===== src/rtl/core_mem_arbiter_pkg.sv =====
// Shared types and constants for the unified memory port arbiter.
// Holds the FSM encoding, the starvation counter width and its legal range.
package core_mem_arbiter_pkg;

    typedef enum logic [1:0] {
        ARB_IDLE     = 2'd0,
        ARB_IF_BUSY  = 2'd1,
        ARB_DM_BUSY  = 2'd2,
        ARB_IF_DRAIN = 2'd3
    } arb_state_t;

    localparam int STARVE_CNT_W  = 4;
    localparam int STARVE_MAX_LO = 1;
    localparam int STARVE_MAX_HI = 15;

    // Out-of-range limits are pinned to the nearest legal value so the counter
    // can always reach its saturation point.
    function automatic logic [STARVE_CNT_W-1:0] starve_limit(input int value);
        int lim;
        lim = value;
        if (lim < STARVE_MAX_LO) lim = STARVE_MAX_LO;
        if (lim > STARVE_MAX_HI) lim = STARVE_MAX_HI;
        return STARVE_CNT_W'(lim);
    endfunction

endpackage


===== src/rtl/core_arb_starve_cnt.sv =====
// Saturating count of DM grants made while a fetch is waiting.
// sat tells the arbiter to hand the next contended slot to IF.
module core_arb_starve_cnt
    import core_mem_arbiter_pkg::*;
#(
    parameter int STARVE_MAX = 4
) (
    input  logic clk,
    input  logic rst,
    input  logic inc,
    input  logic clr,
    output logic sat
);

    localparam logic [STARVE_CNT_W-1:0] LIMIT = starve_limit(STARVE_MAX);

    logic [STARVE_CNT_W-1:0] count;

    always_ff @(posedge clk or posedge rst) begin
        if (rst) begin
            count <= '0;
        end else if (clr) begin
            count <= '0;
        end else if (inc && (count != LIMIT)) begin
            count <= count + 1'b1;
        end
    end

    assign sat = (count == LIMIT);

endmodule


===== src/rtl/core_mem_arbiter.sv =====
// Shares the single memory port between instruction fetch and data access,
// one transaction at a time, DM first with a starvation guard for IF.
module core_mem_arbiter
    import core_mem_arbiter_pkg::*;
#(
    parameter int XLEN       = 32,
    parameter int ADDR_W     = 32,
    parameter int STARVE_MAX = 4
) (
    input  logic              CLK,
    input  logic              RST,
    input  logic              IF_REQ,
    input  logic [ADDR_W-1:0] IF_ADDR,
    input  logic              IF_FLUSH,
    output logic              IF_ACK,
    output logic [XLEN-1:0]   IF_RDATA,
    input  logic              DM_REQ,
    input  logic              DM_WE,
    input  logic [ADDR_W-1:0] DM_ADDR,
    input  logic [XLEN-1:0]   DM_WDATA,
    input  logic [XLEN/8-1:0] DM_WSTRB,
    output logic              DM_ACK,
    output logic [XLEN-1:0]   DM_RDATA,
    output logic              M_REQ,
    output logic              M_WE,
    output logic [ADDR_W-1:0] M_ADDR,
    output logic [XLEN-1:0]   M_WDATA,
    output logic [XLEN/8-1:0] M_WSTRB,
    input  logic              M_ACK,
    input  logic [XLEN-1:0]   M_RDATA,
    output logic              ARB_IF_STALL,
    output logic              ARB_DM_STALL
);

    arb_state_t state;

    logic idle;
    logic if_ok;
    logic grant_if;
    logic grant_dm;
    logic starve_sat;
    logic starve_inc;
    logic starve_clr;

    assign idle  = (state == ARB_IDLE);
    // A fetch being killed this cycle must not start a memory access.
    assign if_ok = IF_REQ & ~IF_FLUSH;

    assign grant_if = idle & if_ok & (~DM_REQ | starve_sat);
    assign grant_dm = idle & DM_REQ & ~grant_if;

    assign starve_inc = grant_dm & IF_REQ;
    assign starve_clr = grant_if | (idle & ~IF_REQ);

    core_arb_starve_cnt #(
        .STARVE_MAX(STARVE_MAX)
    ) u_starve_cnt (
        .clk(CLK),
        .rst(RST),
        .inc(starve_inc),
        .clr(starve_clr),
        .sat(starve_sat)
    );

    always_ff @(posedge CLK or posedge RST) begin
        if (RST) begin
            state   <= ARB_IDLE;
            M_REQ   <= 1'b0;
            M_WE    <= 1'b0;
            M_ADDR  <= '0;
            M_WDATA <= '0;
            M_WSTRB <= '0;
        end else begin
            case (state)
                ARB_IDLE: begin
                    if (grant_if) begin
                        state   <= ARB_IF_BUSY;
                        M_REQ   <= 1'b1;
                        M_WE    <= 1'b0;
                        M_ADDR  <= IF_ADDR;
                        M_WDATA <= '0;
                        M_WSTRB <= '0;
                    end else if (grant_dm) begin
                        state   <= ARB_DM_BUSY;
                        M_REQ   <= 1'b1;
                        M_WE    <= DM_WE;
                        M_ADDR  <= DM_ADDR;
                        M_WDATA <= DM_WDATA;
                        M_WSTRB <= DM_WSTRB;
                    end
                end
                ARB_IF_BUSY: begin
                    if (M_ACK) begin
                        state <= ARB_IDLE;
                        M_REQ <= 1'b0;
                    end else if (IF_FLUSH) begin
                        state <= ARB_IF_DRAIN;
                    end
                end
                ARB_DM_BUSY, ARB_IF_DRAIN: begin
                    if (M_ACK) begin
                        state <= ARB_IDLE;
                        M_REQ <= 1'b0;
                    end
                end
                default: begin
                    state <= ARB_IDLE;
                    M_REQ <= 1'b0;
                end
            endcase
        end
    end

    // A flush arriving with the ack still retires the access but hides it from IF.
    assign IF_ACK   = (state == ARB_IF_BUSY) & M_ACK & ~IF_FLUSH;
    assign DM_ACK   = (state == ARB_DM_BUSY) & M_ACK;
    assign IF_RDATA = M_RDATA;
    assign DM_RDATA = M_RDATA;

    assign ARB_IF_STALL = IF_REQ & ~IF_ACK;
    assign ARB_DM_STALL = DM_REQ & ~DM_ACK;

endmodule


===== config.mk =====
export PLATFORM = asap7
export DESIGN_NAME = core_mem_arbiter
export DESIGN_NICKNAME = d
export VERILOG_FILES = /design/src/rtl/core_mem_arbiter_pkg.sv /design/src/rtl/core_arb_starve_cnt.sv /design/src/rtl/core_mem_arbiter.sv
export SDC_FILE = /design/constraint.sdc
export NUM_CORES = 1
export LEC_CHECK = 0
export BUFFER_PORTS_ARGS = -buffer_cell BUFx4_ASAP7_75t_R
export CAP_MARGIN = 20
export CELL_PAD_IN_SITES_DETAIL_PLACEMENT = 2
export CELL_PAD_IN_SITES_GLOBAL_PLACEMENT = 2
export CORE_MARGIN = 0.75
export CORE_UTILIZATION = 28
export CORNER = BC
export CTS_BUF_LIST = BUFx16f_ASAP7_75t_R
export CTS_CLUSTER_DIAMETER = 5
export DETAILED_ROUTE_END_ITERATION = 6
export PLACE_DENSITY_LB_ADDON = 0.1
export SETUP_SLACK_MARGIN = 20.0
export SLEW_MARGIN = 20
export SYNTH_ARGS = -nofsm -noshare
export SYNTH_HDL_FRONTEND = slang
export SYNTH_SLANG_ARGS = --single-unit
export TNS_END_PERCENT = 50

===== constraint.sdc =====
# times in ps, capacitances in fF
create_clock -name CLK -period 370 [get_ports CLK]
set_input_delay 55.5 -clock CLK [delete_from_list [all_inputs] [get_ports CLK]]
set_output_delay 55.5 -clock CLK [all_outputs]
set_load 2 [all_outputs]

==> flow_summary_export.csv <==
group,metric,value,unit
timing,fin_setup_tns,0,ps
place,post-place-ws,105,ps
hold_path,worstHoldPathType,"in2reg",
grt,grt_pass1_wl,2720,µm
synthesis,ys_ff_latch,76,
synthesis,synth_cell_type_count,26,
timing,period_share,67.8,%
timing,setup_viol,0,
critical_path,slowest_stage,"AND4x1",
pwr,power_density,20100,nW/µm²
clock_tree,postCtsHoldBufs,0,
floorplan,die_h,16.2,µm
grt,grt_max_degree,47,
critical_path,crit_arrival,273,ps
detailed_routing,wl_per_cell,2.33,µm
clock_tree,ctsLongestPathBuffers,2,
detailed_routing,vias,4897,
synthesis,synthCells,464,
timing,period_needed,251,ps
timing,clock_skew,3.40,ps
clock_tree,htreeDepth,3,
clock_tree,cts_tree,"done",
detailed_routing,drc_errors,0,
final_layout,n_antenna_cell,0,
synthesis,ys_top_cells_by_area,"DFFASRHQNx1, OA211x2, BUFx2, OR3x1, AO21x1",
final_layout,syn2layout_area_growth,35.4,%
place,portBuffers,180,
critical_path,crit_fanout,17,
clock_tree,clock_sinks,76,
run_status,status,"finished clean",
floorplan,chipWidth,16.2,µm
critical_path,cp-start-kind,"flop",
timing,grt_setup_unrepaired,"false",
clock_tree,insertion_delay,38,ps
final_layout,drive_gt1_share,43.9,%
clock_tree,clkTransAtPathRegs,9,ps
detailed_routing,drt_iter0_markers,121,
floorplan,row_count,54,
grt,grt_usage,8.19,%
clock_tree,cts_root_buffer,"BUFx16f",
critical_path,criticalPathCategory,"reg2reg",
clock_tree,ctsResizeCount,0,
critical_path,required,392,ps
floorplan,io_pins,277,
detailed_routing,drt-pass1-iter-count,4,
place,gp_congestion,0.536,
floorplan,core,214,µm²
grt,grt_pass1_vias,5115,
grt,grt-ovfl-total,0,
pwr,vdd_drop_max,0.00423,V
floorplan,initial_utilization,28.4,%
floorplan,die_area,263,µm²
clock_tree,cts_setup_buffers,0,
synthesis,yosys.area.top_type,"DFFASRHQNx1",
final_layout,layout.nets,780,
detailed_routing,drt-m2-wl,654,µm
timing,finalHoldViolCount,0,
synthesis,yosys_warnings,1,
pwr,p_leak,42.2,nW
detailed_routing,antenna_left,0,
place,dp_hpwl,1290,µm
critical_path,endpoint_kind,"flop",
critical_path,worstPathCellList,"AND2x2 > AO31x2 > AND4x1 > BUFx3 > OR3x1 > OA211x2",
synthesis,syn_area_per_cell,0.131,µm²
synthesis,synth_top_cell_area_share,47.4,%
detailed_routing,finalWirelength,1750,µm
detailed_routing,m3WireLength,799,µm
timing,worstMarginPinSlew,127,ps
timing,setup_slack,119,ps
synthesis,syn_area,60.7,µm²
timing,max_freq,3.98,GHz
run,drv_cap,0,
clock_tree,cts_buffers,9,
critical_path,critPathMaxStageDelay,57,ps
detailed_routing,viasPerCell,6.51,
timing,maxSlewViolCount,0,
detailed_routing,wl_m4,173,µm
synthesis,seq_area_frac_synth,47.4,%
timing,slew_headroom,60.3,%
## cell usage in the layout, fill, tap and decap left out, drive strengths merged
cell,count
AND5,1
INV,87
AND2,6
AO221,1
DFFASRHQN,76
AOI22,1
TIEHI,76
BUF,196
AO32,1
NOR2,2
OA211,69
OR3,65
AO21,47
AND3,2
AO31,1
OA31,1
AO22,1
AND4,4
OR4,2
OR2,1
NAND2,4
## worst max-delay path, delay by kind of cell (launching register included)
family	cells	cell delay, ps
and+or+nand+nor	3	95
DFF	1	56
AOI/OAI and AO/OA	2	38
buffers and inverters	1	37
## per-layer routing
| layer | global-route usage, % | part of all wire (%) |
|---|---|---|
| M4 | 3.85 | 9.9 |
| M6 | 0.218 | 0.11 |
| M3 | 15.5 | 46 |
| M7 | 0 | 0 |
| M5 | 3.93 | 7.0 |
| M2 | 17.0 | 37 |
## path summary, 6_finish.rpt
path | startpoint | end | slack [ps] | cells past startpoint
setup / recovery | u_starve_cnt.count[0]$_DFFE_PP0P_ | M_ADDR[31]$_DFFE_PP0P_ | 119 | 6
hold / removal | IF_REQ | u_starve_cnt.count[1]$_DFFE_PP0P_ | 42 | 2
setup reg to reg | u_starve_cnt.count[0]$_DFFE_PP0P_ | M_ADDR[31]$_DFFE_PP0P_ | 119 | 6
hold reg to reg | M_REQ$_DFFE_PP0P_ | M_REQ$_DFFE_PP0P_ | 46 | 2
max in group asynchronous | RST | u_starve_cnt.count[1]$_DFFE_PP0P_ | 246 | 3
min in group asynchronous | RST | M_ADDR[31]$_DFFE_PP0P_ | 48 | 2
## logic make-up (layout without fill, tap and decap cells)
logic type	Yosys count	count (layout)	synth area share (%)
buf+inv	178	283	18.1
flops	76	76	47.4
simple gates	87	87	12.7
other cells	1	76	0.0720
compound gates	122	122	21.7
## synth_stat cells
| master | instances |
|---|---|
| AO32x1 | 1 |
| NAND2x1 | 4 |
| BUFx4f | 3 |
| AND4x1 | 4 |
| OA31x2 | 1 |
| AND2x2 | 6 |
| AO221x1 | 1 |
| AND3x1 | 2 |
| AO21x1 | 47 |
| OR4x1 | 1 |
| AOI22x1 | 1 |
| TIEHIx1 | 1 |
| OA211x2 | 69 |
| OR4x2 | 1 |
| OR3x1 | 65 |
| BUFx3 | 3 |
| INVx2 | 1 |
| DFFASRHQNx1 | 76 |
| AND5x1 | 1 |
| NOR2x1 | 2 |
| BUFx6f | 3 |
| OR2x2 | 1 |
| BUFx2 | 87 |
| INVx1 | 81 |
| AO31x2 | 1 |
| AO22x1 | 1 |
## final cells by class
type | count | area, µm²
fillers | 1316 | 132
flip-flops and latches | 76 | 28.8
multi-input cells | 209 | 21.0
repair buffers | 187 | 19.2
inverters | 82 | 3.62
tie cells | 76 | 3.32
well taps | 108 | 3.15
clock buffers | 9 | 2.89
clock inverters | 5 | 0.306
## sequential cells by signal (all words and copies together), names as in the netlist
name,cells
M_WE,1
M_REQ,1
M_ADDR,32
M_WDATA,32
state,2
u_starve_cnt.count,4
M_WSTRB,4
## where the power goes
part / switching [W] / internal [W]
clock: 0.000134 / 0.000225
combinational: 0.000330 / 0.000429
sequential: 0.0000445 / 0.000489
total: 0.000509 / 0.00114
## stage by stage
stage                     util (%)  power, W  instance area (µm²)  hold WS [ps]  instances
after global routing          38.4   0.00171                 82.3          40.2        752
final                         38.4   0.00165                 82.3          41.8        752
after global placement        36.9   0.00130                 79.1          46.6        738
after floorplan                  -   0.00102                 64.0          44.5        539
after CTS                     38.4   0.00167                 82.3          39.3        752
after detailed placement      36.9   0.00130                 79.1          46.6        738
No activity file was read; power rests on OpenSTA's default activity.
